<file path="src/rtl/spi_master_driver_if.sv">
// rtl/spi_master_driver_if.sv - request/response and SPI pin bundle for spi_master_driver
interface spi_master_driver_if;
    logic       start;
    logic [7:0] data_in;
    logic       ready;
    logic       done;
    logic [7:0] data_out;
    logic       sclk;
    logic       cs;
    logic       mosi;
    logic       miso;

    modport master (
        input  start, data_in, miso,
        output ready, done, data_out, sclk, cs, mosi
    );

    modport slave (
        output start, data_in, miso,
        input  ready, done, data_out, sclk, cs, mosi
    );
endinterface

</file>
<file path="src/rtl/spi_master_driver.sv">
// rtl/spi_master_driver.sv - SPI mode 0 master, one 8-bit full-duplex transfer per start
module spi_master_driver #(
    parameter int unsigned CLK_DIV = 4
) (
    input  logic              clk_i,
    input  logic              rst_i,
    spi_master_driver_if.master bus
);
    typedef enum logic [2:0] {IDLE, LOW, HIGH, HOLD, GAP} state_t;

    localparam logic [7:0] PHASE_LAST = 8'(CLK_DIV - 1);

    state_t     state;
    logic [7:0] phase;
    logic [2:0] bit_cnt;
    logic [7:0] tx_shift;
    logic [7:0] rx_shift;
    logic [7:0] data_out;
    logic       ready;
    logic       done;
    logic       sclk;
    logic       cs;
    logic       phase_last;

    assign phase_last = (phase == PHASE_LAST);

    // tx_shift is zero whenever cs is high, so its MSB doubles as the registered MOSI.
    assign bus.mosi     = tx_shift[7];
    assign bus.sclk     = sclk;
    assign bus.cs       = cs;
    assign bus.ready    = ready;
    assign bus.done     = done;
    assign bus.data_out = data_out;

    always_ff @(posedge clk_i or posedge rst_i) begin
        if (rst_i) begin
            state    <= IDLE;
            phase    <= '0;
            bit_cnt  <= '0;
            tx_shift <= '0;
            rx_shift <= '0;
            data_out <= '0;
            ready    <= 1'b1;
            done     <= 1'b0;
            sclk     <= 1'b0;
            cs       <= 1'b1;
        end else begin
            done <= 1'b0;
            case (state)
                IDLE: begin
                    phase <= '0;
                    if (bus.start) begin
                        tx_shift <= bus.data_in;
                        rx_shift <= '0;
                        bit_cnt  <= '0;
                        cs       <= 1'b0;
                        ready    <= 1'b0;
                        state    <= LOW;
                    end
                end
                LOW: begin
                    if (phase_last) begin
                        phase    <= '0;
                        sclk     <= 1'b1;
                        rx_shift <= {rx_shift[6:0], bus.miso};
                        state    <= HIGH;
                    end else begin
                        phase <= phase + 8'd1;
                    end
                end
                HIGH: begin
                    if (phase_last) begin
                        phase <= '0;
                        sclk  <= 1'b0;
                        if (bit_cnt == 3'd7) begin
                            state <= HOLD;
                        end else begin
                            tx_shift <= {tx_shift[6:0], 1'b0};
                            bit_cnt  <= bit_cnt + 3'd1;
                            state    <= LOW;
                        end
                    end else begin
                        phase <= phase + 8'd1;
                    end
                end
                HOLD: begin
                    if (phase_last) begin
                        phase    <= '0;
                        cs       <= 1'b1;
                        tx_shift <= '0;
                        data_out <= rx_shift;
                        done     <= 1'b1;
                        state    <= GAP;
                    end else begin
                        phase <= phase + 8'd1;
                    end
                end
                GAP: begin
                    // Keeps CS high long enough for the slave to fall back to idle.
                    if (phase_last) begin
                        phase <= '0;
                        ready <= 1'b1;
                        state <= IDLE;
                    end else begin
                        phase <= phase + 8'd1;
                    end
                end
                default: begin
                    state <= IDLE;
                end
            endcase
        end
    end
endmodule
</file>
<file path="src/flat_wrapper.sv">
// flat-port wrapper written by rule: the top's interface ports become plain ports
module spi_master_driver_flat 
#(
    parameter int unsigned CLK_DIV = 4
)
  (clk_i, rst_i, bus_start, bus_data_in, bus_miso, bus_ready, bus_done, bus_data_out, bus_sclk, bus_cs, bus_mosi);
  spi_master_driver_if bus_i ();
  input  logic clk_i;
  input  logic rst_i;
  input wire logic [$bits(bus_i.start)-1:0] bus_start;
  input wire logic [$bits(bus_i.data_in)-1:0] bus_data_in;
  input wire logic [$bits(bus_i.miso)-1:0] bus_miso;
  output wire logic [$bits(bus_i.ready)-1:0] bus_ready;
  output wire logic [$bits(bus_i.done)-1:0] bus_done;
  output wire logic [$bits(bus_i.data_out)-1:0] bus_data_out;
  output wire logic [$bits(bus_i.sclk)-1:0] bus_sclk;
  output wire logic [$bits(bus_i.cs)-1:0] bus_cs;
  output wire logic [$bits(bus_i.mosi)-1:0] bus_mosi;
  assign bus_i.start = bus_start;
  assign bus_i.data_in = bus_data_in;
  assign bus_i.miso = bus_miso;
  assign bus_ready = bus_i.ready;
  assign bus_done = bus_i.done;
  assign bus_data_out = bus_i.data_out;
  assign bus_sclk = bus_i.sclk;
  assign bus_cs = bus_i.cs;
  assign bus_mosi = bus_i.mosi;
  spi_master_driver #(.CLK_DIV(CLK_DIV)) u_core (.clk_i(clk_i), .rst_i(rst_i), .bus(bus_i));
endmodule
</file>
<file path="config.mk">
export PLATFORM = ihp-sg13g2
export DESIGN_NAME = spi_master_driver_flat
export DESIGN_NICKNAME = d
export VERILOG_FILES = /design/src/rtl/spi_master_driver_if.sv /design/src/rtl/spi_master_driver.sv /design/src/flat_wrapper.sv
export SDC_FILE = /design/constraint.sdc
export NUM_CORES = 1
export LEC_CHECK = 0
export BUFFER_PORTS_ARGS = -buffer_cell sg13g2_buf_2
export CAP_MARGIN = 10
export CORE_MARGIN = 18
export CORE_UTILIZATION = 55
export CTS_CLUSTER_DIAMETER = 60
export DETAILED_ROUTE_END_ITERATION = 8
export PLACE_DENSITY = 0.82
export SKIP_LAST_GASP = 1
export SLEW_MARGIN = 20
export SYNTH_ARGS = -nofsm -noshare
export SYNTH_HDL_FRONTEND = slang
export SYNTH_SLANG_ARGS = --single-unit
</file>
<file path="constraint.sdc">
create_clock -name clk_i -period 1.3 [get_ports clk_i]
set_input_delay 0 -clock clk_i [delete_from_list [all_inputs] [get_ports clk_i]]
set_output_delay 0 -clock clk_i [all_outputs]
set_load 0.03 [all_outputs]
</file>
* After elaboration in Yosys (flattened, before gate mapping)
Cells that the tools add are included.
** Cells by class
- Add/subtract/negate cells :: 2
- $mul :: 0
- Divide/modulo/power cells :: 0
- Order comparisons :: 0
- Equality and inequality tests :: 12
- Shifts and indexed selects :: 0
- Multiplexer cells :: 29
- Bitwise logic cells :: 0
- Reductions and logical operators :: 17
** Operators by type and width (number)
- 8-bit two-way mux :: 7
- 8-bit case mux with 2 select lines :: 2
- 3-bit two-way mux :: 8
- 8-bit case mux with 3 select lines :: 1
- 3-bit case mux with 5 select lines :: 1
- 3-bit AND reduction :: 4
- 2-bit nonzero test :: 6
- 5-bit AND reduction :: 2
- 8-bit by 1-bit adder with 8-bit output (second input constant) :: 1
- 8-bit by 2-bit equality test with 1-bit output (second input constant) :: 1
- 2-bit by 1-bit != test with 1-bit output (second input constant) :: 4
- 3-bit by 2-bit equality test with 1-bit output (second input constant) :: 2
- 3-bit equality test (second input constant) :: 2
- 1-bit case mux with 2 select lines :: 3
- 3-bit case mux with 2 select lines :: 1
- 1-bit two-way mux :: 5
- 2-bit != test (second input constant) :: 2
- 4-bit AND reduction :: 1
- 4-bit OR reduction :: 1
- 3-bit by 1-bit adder with 3-bit output (second input constant) :: 1
- 3-bit by 1-bit equality test with 1-bit output (second input constant) :: 1
- 3-bit zero test :: 1
- 3-bit nonzero test :: 1
- 2-bit two-way mux :: 1
- 2-bit AND reduction :: 1
** Word-level totals
- Register bits :: 42
- Bits in latches :: 0
- Memory bits (writable) :: 0
- Bits in read-only memories :: 0
- Bits of input ports :: 12
- Output and inout bits :: 13
- Word-level logic and storage cells :: 70
- Memories :: 0

* Depth between registers and ports, before layout
Gate-level depths: netlist of run 1.
- Depth after elaboration :: 4
- Depth in mapped cells :: 6
- Gate-level depth less buffers :: 4

* Least setup slack after synthesis of run 1
OpenSTA, ideal clock, no wires.
- Kind :: register to register
- Start point :: reg u_core.phase[3]
- End point :: reg u_core.data_out[0], in the netlist u_core.bus.data_out[0]
- Library setup time :: 0.119 ns
- Data arrival time :: 1.047 ns
- Data required time :: 1.181 ns
- Setup slack :: 0.133 ns
- Stages on the path, launching flop included :: 6
- Buffers on the path :: 1
- Period minus slack after synthesis :: 1.167 ns
- Cell sequence :: dfrbpq_1 or4_1 nor4_2 nand2_1 buf_4 mux2_1
** On the way
- Cells in the longest elaborated chain, start to end :: 2
** Ends and longest elaborated chain
- start: declaration :: RTL line spi_master_driver.sv:14 : logic [7:0] phase;
- start signal: assignment :: RTL line spi_master_driver.sv:68 : phase <= phase + 8'd1;
- start signal: assignment :: RTL line spi_master_driver.sv:83 : phase <= phase + 8'd1;
- start signal: assignment :: RTL line spi_master_driver.sv:95 : phase <= phase + 8'd1;
- 8-bit by 2-bit equality test with 1-bit output :: RTL line spi_master_driver.sv:25 : assign phase_last = (phase == PHASE_LAST);
- 2-bit AND reduction (no line)
- end signal: assignment :: RTL line spi_master_driver.sv:91 : data_out <= rx_shift;
- end: declaration :: RTL line spi_master_driver.sv:18 : logic [7:0] data_out;
No other way between the ends.
A chain may end at the register's enable or synchronous reset.

* Worst setup path after layout of run 1
- Start point :: reg u_core.phase[4]
- End point :: reg u_core.tx_shift[3]
** On the way
- Cells in the longest elaborated chain, start to end :: 3
- Elaborated cells between the ends (all ways) :: 4
- Those cells by class :: 3 x eq/ne; 1 x reduce/logical
** Ends and longest elaborated chain
- 8-bit by 2-bit equality test with 1-bit output (*) :: RTL line spi_master_driver.sv:25
- 2-bit by 1-bit != test with 1-bit output (no line)
- 5-bit AND reduction (no line) (*)
- end signal: assignment :: RTL line spi_master_driver.sv:53 : tx_shift <= bus.data_in;
- end signal: assignment :: RTL line spi_master_driver.sv:78 : tx_shift <= {tx_shift[6:0], 1'b0};
- end: declaration :: RTL line spi_master_driver.sv:16 : logic [7:0] tx_shift;
Mark *: on every way between the ends. The rest lies on a longest branch, timed or not.

==> results of run 1 <==
worst max path at each step:
stage                    start                     end  slack [ns]  cells after the start
6_report       u_core.phase[4]      u_core.tx_shift[3]        0.08                      5
2_1_floorplan  u_core.phase[3]  u_core.bus.data_out[0]        0.13                      5
5_1_grt        u_core.phase[4]      u_core.tx_shift[6]       0.003                      5
3_5_place_dp   u_core.phase[3]      u_core.tx_shift[3]        0.05                      5
3_3_place_gp   u_core.phase[3]      u_core.tx_shift[2]         0.1                      5
4_1_cts        u_core.phase[3]      u_core.tx_shift[3]        0.03                      5
layer usage:
metal	GRT usage	wire, um	up-vias
Metal1	-	-	798
Metal2	0.154	2970	627
Metal3	0.0879	2320	21
Metal4	0.00489	163	0
Metal5	0	0	-
stage by stage:
step | area (um2) | hold slack (ns) | total power [W]
5_1_grt | 4180 | 0.132 | 0.00397
2_1_floorplan | 3550 | 0.0809 | 0.00295
3_5_place_dp | 3850 | 0.182 | 0.00322
3_3_place_gp | 3850 | 0.167 | 0.00319
4_1_cts | 4180 | 0.117 | 0.00379
6_report | 4180 | 0.126 | 0.00378
state kept, by name, summed over array words and instances, names as in the netlist:
name and flops:
u_core.bus.done 1, u_core.bus.data_out 8, u_core.bus.sclk 1, u_core.bus.cs 1
u_core.bit_cnt 3, u_core.bus.ready 1, u_core.phase 8, u_core.tx_shift 8
u_core.rx_shift 8, u_core.state 3
cells by family after synthesis:
group                     Yosys count  synth area share
and+or+nand+nor                    73             0.185
DFF                                42             0.580
AOI/OAI and AO/OA                  29            0.0910
buffers and inverters              24            0.0440
muxes                              18            0.0920
xor gates and xnor gates            2           0.00818
what timing repair did:
| action | CTS | global route |
|---|---|---|
| hold endpoints to repair | 11 | 0 |
| endpoints found under the setup margin | 0 | 8 |
| resized for setup | 0 | 1 |
| hold buffers | 10 | 0 |
power breakdown:
part | total [W] | internal, W | switching [W]
Sequential | 0.00230 | 0.00217 | 0.000126
Clock | 0.000554 | 0.000268 | 0.000286
Combinational | 0.000927 | 0.000400 | 0.000527
worst reg2reg max path, stage by stage, from the launching register on:
cell,delay (ns)
dfrbpq_1,0.20
or4_1,0.26
nor4_2,0.16
buf_2,0.16
a21oi_2,0.13
a221oi_1,0.18
final cells by class:
| class | count | share of cell area |
|---|---|---|
| multi-input combinational | 122 | 0.319 |
| inverter | 16 | 0.0208 |
| sequential | 42 | 0.492 |
| timing repair buffer | 54 | 0.128 |
| clock inverter | 6 | 0.00781 |
| clock buffer | 9 | 0.0313 |
placed cells by master, fill, tap and decap left out, drive strengths merged:
master,n
a221oi,9
a22oi,3
or3,1
a21oi,9
nand2b,2
dlygate4sd3,10
nand4,1
dfrbpq,42
inv,22
nor2,17
xor2,2
nor3,5
and3,3
and4,1
nand2,20
nand3,2
or4,1
nand3b,1
o21ai,8
buf,53
and2,11
mux2,18
nor4,3
or2,3
nor2b,2
==> summary.txt, run 1 <==
Run status
  • Run status: finished, final reports clean

Power
  • Max rail drop VDD: between 0.008 and 0.009 V
  • Pwr dens: roughly 900 nW/um2
  • Pleak: 159 nW

STA
  • Final setup viols: 0
  • Final Hold Fails: 0
  • Post-layout min period: 1.22 ns
  • Max-fanout violation count: 0
  • RSZ-0062 raised after global routing: no
  • Final Slew Violations: 0
  • Fin crit share: 0.939
  • Post-Route Setup TNS: 0 ns
  • Fmax: 819 MHz
  • Slew @ Worst Pin: roughly 0.28 ns
  • Fin Clk Skew: 0.00421 ns
  • Setup slack after layout: 0.0787 ns
  • Max_slew headroom: 0.889

Global route
  • Total gr overflow: 0
  • Vias in the first global route: ~1.6k
  • Initial antenna violation count: 0
  • Total track usage: 0.0594
  • First-pass GRT wire length: 9060 um
  • Largest net degree at the start of global routing: 9

Worst setup path
  • R2R depth: 5
  • Critical path's slowest cell: or4_1
  • Crit. End Element: flop
  • CP delay by family, top: simple AND/OR/NAND/NOR gates
  • Worst path cell trace: or4_1 -> nor4_2 -> buf_2 -> a21oi_2 -> a221oi_1
  • Signal arrival time at the worst endpoint: 1.30 ns
  • Worst setup SP type: flop
  • Setup CP Type: reg2reg
  • Reg-to-reg slack, setup: 0.08 ns
  • Worst path required time: 1.38 ns
  • CP Max Fanout: 8
  • R2r startpoint: u_core.phase[4]
  • CP peak stage delay: between 0.2 and 0.3 ns
  • Worst r2r dst: u_core.tx_shift[3]
  • WP buf/inv: 1

Routing
  • Post-DRT Antenna Nets: 0
  • Post-route DRC: 0
  • DRT iter0 DRCs: 133
  • Avg WL per Cell: 21.9 um
  • Vias per cell: 5.81
  • Via count: ~1.4k
  • DRT Pass-1 Iters: 4
  • Final wirelength: around 5400 um

Final layout
  • Area taken by multi-input logic gates: 1340 um2
  • Final core area utilization: 0.661
  • Nets: 257
  • Non-filler cells, final: around 250
  • Ant diodes: 0
  • Area Overhead vs Synth: 17.8%
  • Share of cells above drive strength 1: 0.173
  • Reg area: 2060 um2
  • Fill count: 300

Yosys
  • Syn Inst Count: 188
  • Syn Area/Cell: 18.9 um2
  • Synth top area share: 0.580
  • Synth warn: 1
  • Top cells by area, synth: dfrbpq_1, mux2_1, nand2_1
  • Mapped Area: 3550 um2
  • Synth cell count leaders: dfrbpq_1, nand2_1, mux2_1
  • Flops & latches, synth: 42
  • Ys flop type: dfrbpq_1
  • Syn_nets: 200
  • Synth area leader: dfrbpq_1
  • Netlist cell types: 29
  • Top-count cell post-synth: dfrbpq_1
  • Post-synthesis sequential area ratio: 0.580

Clock tree
  • CTS H-Tree Depth: 3
  • Post-CTS Setup Bufs: 0
  • CTS Buffer Depth: 2
  • Worst-Skew Late Latency: 0.22 ns
  • Clk root buf: buf_4
  • CTS tree: built
  • Worst-path clk slew: approximately 0.050 ns
  • CTS Buf Count: 9
  • Clock sinks: 42

Floorplan
  • Tap Cells: 0
  • Die area: 13500 um2
  • Die width: 116 um
  • Placement Rows: 21
  • Vert. Die Dim: 116 um
  • Initial core utilization: 0.561
  • Core ar.: 6330 um2
  • IO Pins: 25

Place
  • Count of buffers from port buffering: 24
  • Placed Instances: 224
  • Routability congestion estimate: 0.470
  • Detailed Place HPWL: about 4000 um
  • Post-placement setup slack: between 0.04 and 0.05 ns

Worst hold path
  • Worst min-delay path class: in2async

Flow run
  • Max-cap violations: 0
No activity file was read; power rests on OpenSTA's default activity.
==> run 2: changes to the inputs <==
--- a/config.mk
+++ b/config.mk
@@ -8,10 +8,10 @@
 export BUFFER_PORTS_ARGS = -buffer_cell sg13g2_buf_2
 export CAP_MARGIN = 10
 export CORE_MARGIN = 18
-export CORE_UTILIZATION = 55
+export CORE_UTILIZATION = 50
 export CTS_CLUSTER_DIAMETER = 60
 export DETAILED_ROUTE_END_ITERATION = 8
-export PLACE_DENSITY = 0.82
+export PLACE_DENSITY = 0.76
 export SKIP_LAST_GASP = 1
 export SLEW_MARGIN = 20
 export SYNTH_ARGS = -nofsm -noshare
==> summary.txt, run 2 (synthesized netlist as in run 1, its figures left out) <==
Run status
  • Run status: finished, final reports clean

Worst setup path
  • Worst path required time: 1.38 ns (about the same)
  • CP Max Fanout: 7 (-1)
  • Setup CP Type: reg2reg
  • Worst setup SP type: flop
  • Crit. End Element: flop
  • Signal arrival time at the worst endpoint: 1.30 ns (about the same)

Global route
  • Total track usage: 0.0595 (+0.000125)
  • First-pass GRT wire length: 9330 um (+3.0%)
  • Total gr overflow: 0 (unchanged)
  • Largest net degree at the start of global routing: 9 (unchanged)
  • Initial antenna violation count: 0 (unchanged)
  • Vias in the first global route: 1489 (-4.5%)

Clock tree
  • Clk root buf: buf_4
  • CTS H-Tree Depth: 3 (unchanged)
  • CTS tree: built
  • CTS Buffer Depth: 2 (unchanged)
  • Worst-path clk slew: 0.04 ns (about the same)
  • CTS Buf Count: 9 (unchanged)
  • Worst-Skew Late Latency: 0.23 ns (about the same)
  • Clock sinks: 42 (unchanged)

Place
  • Routability congestion estimate: 0.454 (-3.3%)
  • Post-placement setup slack: 0.0196 ns (-0.0268 ns)
  • Detailed Place HPWL: 4260 um (+6.8%)
  • Count of buffers from port buffering: 24 (unchanged)

Floorplan
  • Tap Cells: 0 (unchanged)
  • Placement Rows: 22 (+4.8%)
  • Vert. Die Dim: 120 um (+3.4%)
  • Die width: 120 um (+3.4%)
  • IO Pins: 25 (unchanged)
  • Initial core utilization: 0.508 (-0.0530)
  • Die area: 14500 um2 (+6.9%)
  • Core ar.: 6990 um2 (+10%)

Final layout
  • Nets: 259 (+0.78%)
  • Final core area utilization: 0.602 (-0.0594)
  • Share of cells above drive strength 1: 0.163 (-0.00934)
  • Fill count: 370 (+23%)
  • Area taken by multi-input logic gates: 1340 um2 (unchanged)
  • Area Overhead vs Synth: 18.4%
  • Commonest cells after routing, fill and taps aside: dfrbpq_1, buf_2, inv_1, nand2_1
  • Ant diodes: 0 (unchanged)
  • Reg area: 2060 um2 (unchanged)
  • Commonest non-fill, non-tap cell in the layout: dfrbpq_1

STA
  • Slew @ Worst Pin: 0.288 ns (+0.00936 ns)
  • Max_slew headroom: 0.885 (-0.00373)
  • WHS: 0.0668 ns (-0.0594 ns)
  • Max-fanout violation count: 0 (unchanged)
  • Final Hold Fails: 0 (unchanged)
  • RSZ-0062 raised after global routing: yes
  • Fin Clk Skew: 0.00511 ns (+0.000903 ns)
  • Final setup viols: 0 (unchanged)
  • Fmax: 822 MHz (+0.43%)
  • Post-layout min period: 1.22 ns (-0.00520 ns)
  • Final Slew Violations: 0 (unchanged)
  • Fin crit share: 0.935 (-0.00400)
  • Setup slack after layout: 0.0839 ns (+0.00520 ns)

Routing
  • Post-DRT Antenna Nets: 0 (unchanged)
  • DRT iter0 DRCs: 69 (-48%)
  • Wl on Metal2: 3260 um (+10%)
  • DRT Pass-1 Iters: 4 (unchanged)
  • Final wirelength: 5660 um (+3.9%)
  • Post-route DRC: 0 (unchanged)
  • Routed wl Metal3: 2340 um (+0.99%)
  • Vias per cell: 5.73 (-1.3%)
  • Avg WL per Cell: 22.6 um (+3.1%)
  • Via count: 1439 (-0.48%)
  • DR WL Metal4: 57 um (-65%)

Flow run
  • Max-cap violations: 0 (unchanged)

Power
  • Clock Power Share: 0.146 (about the same)
  • Pwr dens: 902 nW/um2 (-0.16%)
  • Switch Pwr: 0.000944 W (+0.54%)
  • Cell internal pwr: 0.00285 W (+0.29%)
  • Sw Ratio: 0.249 (+0.000462)
  • Flop pwr share: 0.607 (about the same)
  • Pleak: 195 nW (+22%)
  • Comb power frac: 0.248 (+0.003)
  • Max rail drop VDD: 0.00655 V (-21%)
  • Power Total: 0.00379 W (+0.36%)

Worst hold path
  • Worst min-delay path class: in2async
run 2: cell type report:
class                           count  area share
Sequential cell                    42       0.490
Multi-Input combinational cell    122       0.318
Timing Repair Buffer               56       0.133
Clock buffer                        9      0.0311
Inverter                           16      0.0207
Clock inverter                      6     0.00777
run 2: repair_timing:
| item | CTS | global route |
|---|---|---|
| endpoints found under the setup margin | 0 | 8 |
| setup buffers | 0 | 2 |
| hold endpoints to repair | 11 | 0 |
| resized for setup | 0 | 2 |
| hold buffers | 10 | 0 |
run 2: path summary, 6_finish.rpt:
kind	end	slack, ns	depth (start not counted)	from
max	u_core.tx_shift[6]	0.08	5	u_core.phase[3]
min	u_core.rx_shift[0]	0.07	2	rst_i
max reg2reg	u_core.tx_shift[6]	0.08	5	u_core.phase[3]
min reg2reg	u_core.tx_shift[0]	0.30	2	u_core.tx_shift[0]
max in group asynchronous	u_core.tx_shift[5]	0.81	4	rst_i
min in group clk_i	u_core.tx_shift[0]	0.30	2	u_core.tx_shift[0]
run 2: layer usage:
layer   GRT usage  vias up  part of all wire
Metal5          0        -                 0
Metal3     0.0910       14              0.41
Metal2      0.155      622              0.58
Metal4          0        0             0.010
Metal1          -      803                 -
run 2: worst max-delay path: stages, from the launching register on:
cell	delay, ns
dfrbpq_1	0.19
or4_1	0.26
nor4_2	0.17
buf_4	0.15
a21oi_2	0.12
a221oi_1	0.18
run 2: per-stage QoR:
stage	setup TNS [ns]	cells	area [um2]
after floorplan	0	188	3550
after global placement	0	224	3850
after detailed placement	0	224	3850
after CTS	0	249	4180
after global routing	-0.0225	251	4200
final	0	251	4200
run 2: power by group through the flow:
stage	registers, W	clock network [W]	logic, W
6_report	0.00230	0.000552	0.000939
5_1_grt	0.00233	0.000629	0.00106
4_1_cts	0.00230	0.000573	0.000934
3_5_place_dp	0.00232	0	0.000907
3_3_place_gp	0.00231	0	0.000888
2_1_floorplan	0.00233	0	0.000620
==> run 3: changes to the inputs <==
--- a/config.mk
+++ b/config.mk
@@ -5,6 +5,7 @@
 export SDC_FILE = /design/constraint.sdc
 export NUM_CORES = 1
 export LEC_CHECK = 0
+export ABC_AREA = 1
 export BUFFER_PORTS_ARGS = -buffer_cell sg13g2_buf_2
 export CAP_MARGIN = 10
 export CORE_MARGIN = 18
==> summary.txt, run 3 <==
Yosys
  • Synth cell count leaders: nand2_1, dfrbpq_1, inv_1, o21ai_1, nor2_1
  • Largest family of logic cells by synthesized area: simple AND/OR/NAND/NOR gates
  • Xor/xnor share of the synthesized area: 0.00400 (-0.00418)
  • Synth area leader: dfrbpq_1
  • Syn Inst Count: 237 (+26%)
  • Synth warn: 1 (unchanged)
  • Complex-gate fraction of the synthesized area: 0.0941 (+0.00311)
  • Simple-gate share of the synthesized area: 0.261 (+0.0762)
  • Synth top area share: 0.568 (-0.0122)
  • Netlist cell types: 24 (-17%)
  • Mapped Area: 3630 um2 (+2.1%)
  • Syn Area/Cell: 15.3 um2 (-19%)
  • Top cells by area, synth: dfrbpq_1, nand2_1, o21ai_1
  • Post-synthesis mux area share: 0.00501 (-0.0870)
  • Flops & latches, synth: 42 (unchanged)
  • Top-count cell post-synth: nand2_1
  • Ys flop type: dfrbpq_1
  • Post-synthesis sequential area ratio: 0.568 (-0.0122)
  • Syn_nets: 249 (+25%)

Routing
  • DRT Pass-1 Iters: 4 (unchanged)
  • Routed wl Metal3: 2410 um (+3.2%)
  • DR WL Metal4: 85 um (+49%)
  • Post-DRT Antenna Nets: 0 (unchanged)
  • Avg WL per Cell: 19.4 um (-14%)
  • Wl on Metal2: 3060 um (-6.2%)
  • Vias per cell: 5.47 (-4.5%)
  • Via count: 1571 (+9.2%)
  • Final wirelength: 5560 um (-1.8%)
  • Post-route DRC: 0 (unchanged)
  • DRT iter0 DRCs: 75 (+8.7%)

Worst setup path
  • R2R depth: 8 (+3)
  • Reg-to-reg slack, setup: 0.13 ns (+0.05 ns)
  • Worst r2r dst: u_core.tx_shift[4]
  • Crit. End Element: flop
  • Signal arrival time at the worst endpoint: 1.27 ns (-0.03 ns)
  • CP Max Fanout: 8 (+1)
  • Setup CP Type: reg2reg
  • Worst path required time: 1.41 ns (+0.03 ns)
  • R2r startpoint: u_core.state[0]
  • Worst setup SP type: flop

Place
  • Routability congestion estimate: 0.465 (+2.4%)
  • Detailed Place HPWL: 4170 um (-2.2%)
  • Count of buffers from port buffering: 24 (unchanged)

STA
  • Slew @ Worst Pin: 0.310 ns (+0.0224 ns)
  • Max-fanout violation count: 0 (unchanged)
  • Final Slew Violations: 0 (unchanged)
  • Fmax: 858 MHz (+4.3%)
  • Final Hold Fails: 0 (unchanged)
  • Fin Clk Skew: 0.00394 ns (-0.00117 ns)
  • Max_slew headroom: 0.876 (-0.00894)
  • Post-layout min period: 1.17 ns (-0.0507 ns)
  • Fin crit share: 0.896 (-0.0390)
  • RSZ-0062 raised after global routing: no
  • Final setup viols: 0 (unchanged)
  • Post-Route Setup TNS: 0 ns (unchanged)

Power
  • Pwr dens: 997 nW/um2 (+11%)
  • Pleak: 200 nW (+2.8%)
  • Power Total: 0.00408 W (+7.6%)
  • Max rail drop VDD: 0.00850 V (+30%)

Global route
  • Total track usage: 0.0574 (-0.00209)
  • Total gr overflow: 0 (unchanged)
  • Vias in the first global route: 1633 (+9.7%)
  • Initial antenna violation count: 0 (unchanged)
  • Largest net degree at the start of global routing: 9 (unchanged)
  • First-pass GRT wire length: 9230 um (-1.1%)

Clock tree
  • Worst-path clk slew: 0.04 ns (about the same)
  • Post-CTS Setup Bufs: 0 (unchanged)
  • CTS H-Tree Depth: 3 (unchanged)
  • CTS Buffer Depth: 2 (unchanged)
  • CTS Buf Count: 9 (unchanged)
  • CTS tree: built
  • Worst-Skew Late Latency: 0.22 ns (about the same)
  • Clock sinks: 42 (unchanged)
  • Clk root buf: buf_4

Worst hold path
  • Hold Path Depth: 4
  • Hold worst-path end: u_core.tx_shift[0]
  • Hold Path Origin: bus_data_in[0]
  • Worst min-delay path class: in2reg

Final layout
  • Share of cells above drive strength 1: 0.164 (+0.000416)
  • Nets: 295 (+14%)
  • Fill count: 390 (+5.4%)
  • Ant diodes: 0 (unchanged)
  • Area Overhead vs Synth: 12.8%
  • Commonest non-fill, non-tap cell in the layout: nand2_1
  • Commonest cells after routing, fill and taps aside: nand2_1, dfrbpq_1, inv_1, o21ai_1, buf_2

Floorplan
  • IO Pins: 25 (unchanged)
  • Die area: 14700 um2 (+1.5%)
  • Placement Rows: 22 (unchanged)
  • Die width: 121 um (+0.75%)
  • Vert. Die Dim: 121 um (+0.75%)
  • Tap Cells: 0 (unchanged)
  • Core ar.: 7030 um2 (+0.57%)
  • Initial core utilization: 0.516 (+0.00796)

Flow run
  • Max-cap violations: 0 (unchanged)

Run status
  • Run status: finished, final reports clean
[run 3: routing by layer]
layer,up-vias,track usage,share of wire
Metal4,0,0,0.015
Metal1,878,-,-
Metal3,14,0.0906,0.43
Metal2,679,0.145,0.55
Metal5,-,0,0
[run 3: timing repair]
item | 4_1_cts | 5_1_grt
hold buffers | 1 | 0
endpoints found under the setup margin | 0 | 8
hold endpoints to repair | 1 | 0
gates resized for setup | 0 | 1
[run 3: cell families (layout without fill, tap and decap cells)]
kind of cell | after synthesis | in the layout
AOI/OAI and AO/OA | 37 | 37
xor gates and xnor gates | 1 | 1
muxes | 1 | 1
buffers and inverters | 38 | 88
and+or+nand+nor | 118 | 118
DFF | 42 | 42
[run 3: where the power goes]
part | switching (W) | internal, W
registers | 0.000126 | 0.00221
clock network | 0.000293 | 0.000268
logic | 0.000787 | 0.000391
[run 3: area by class of cell]
class / instances / area [um2] / share of cell area
timing repair buffer: 39 / 352 / 0.0861
multi-input combinational: 157 / 1320 / 0.324
clock buffer: 9 / 131 / 0.0320
sequential: 42 / 2060 / 0.503
clock inverter: 6 / 32.7 / 0.00799
inverter: 34 / 191 / 0.0466
[run 3: worst max-delay path by stage]
stage / startpoint / endpoint / slack, ns
6_report: u_core.state[0] / u_core.tx_shift[4] / 0.13
5_1_grt: u_core.state[0] / u_core.tx_shift[5] / 0.006
4_1_cts: u_core.phase[6] / u_core.tx_shift[4] / 0.11
3_5_place_dp: u_core.phase[6] / u_core.tx_shift[4] / 0.13
3_3_place_gp: u_core.state[1] / u_core.tx_shift[1] / 0.14
2_1_floorplan: rst_i / u_core.bit_cnt[0] / 0.36
[run 3: metrics by stage]
stage	instances	hold WS, ns	worst slack, ns	util	area, um2
finish	287	0.0132	0.135	0.582	4090
global route	287	0.0150	0.00625	0.582	4090
CTS	287	0.00300	0.111	0.581	4080
detailed placement	271	0.193	0.131	0.556	3900
global placement	271	0.187	0.139	0.556	3900
floorplan	237	0.110	0.360	-	3630
[run 3: worst max-delay path: stages, from the launching register on]
cell and delay, ns:
dfrbpq_1 0.23, nor2_2 0.09, nand2_1 0.18, inv_1 0.12, nand2_1 0.09, nand3_1 0.05, buf_1 0.17, nand2_1 0.08
nand2_1 0.04
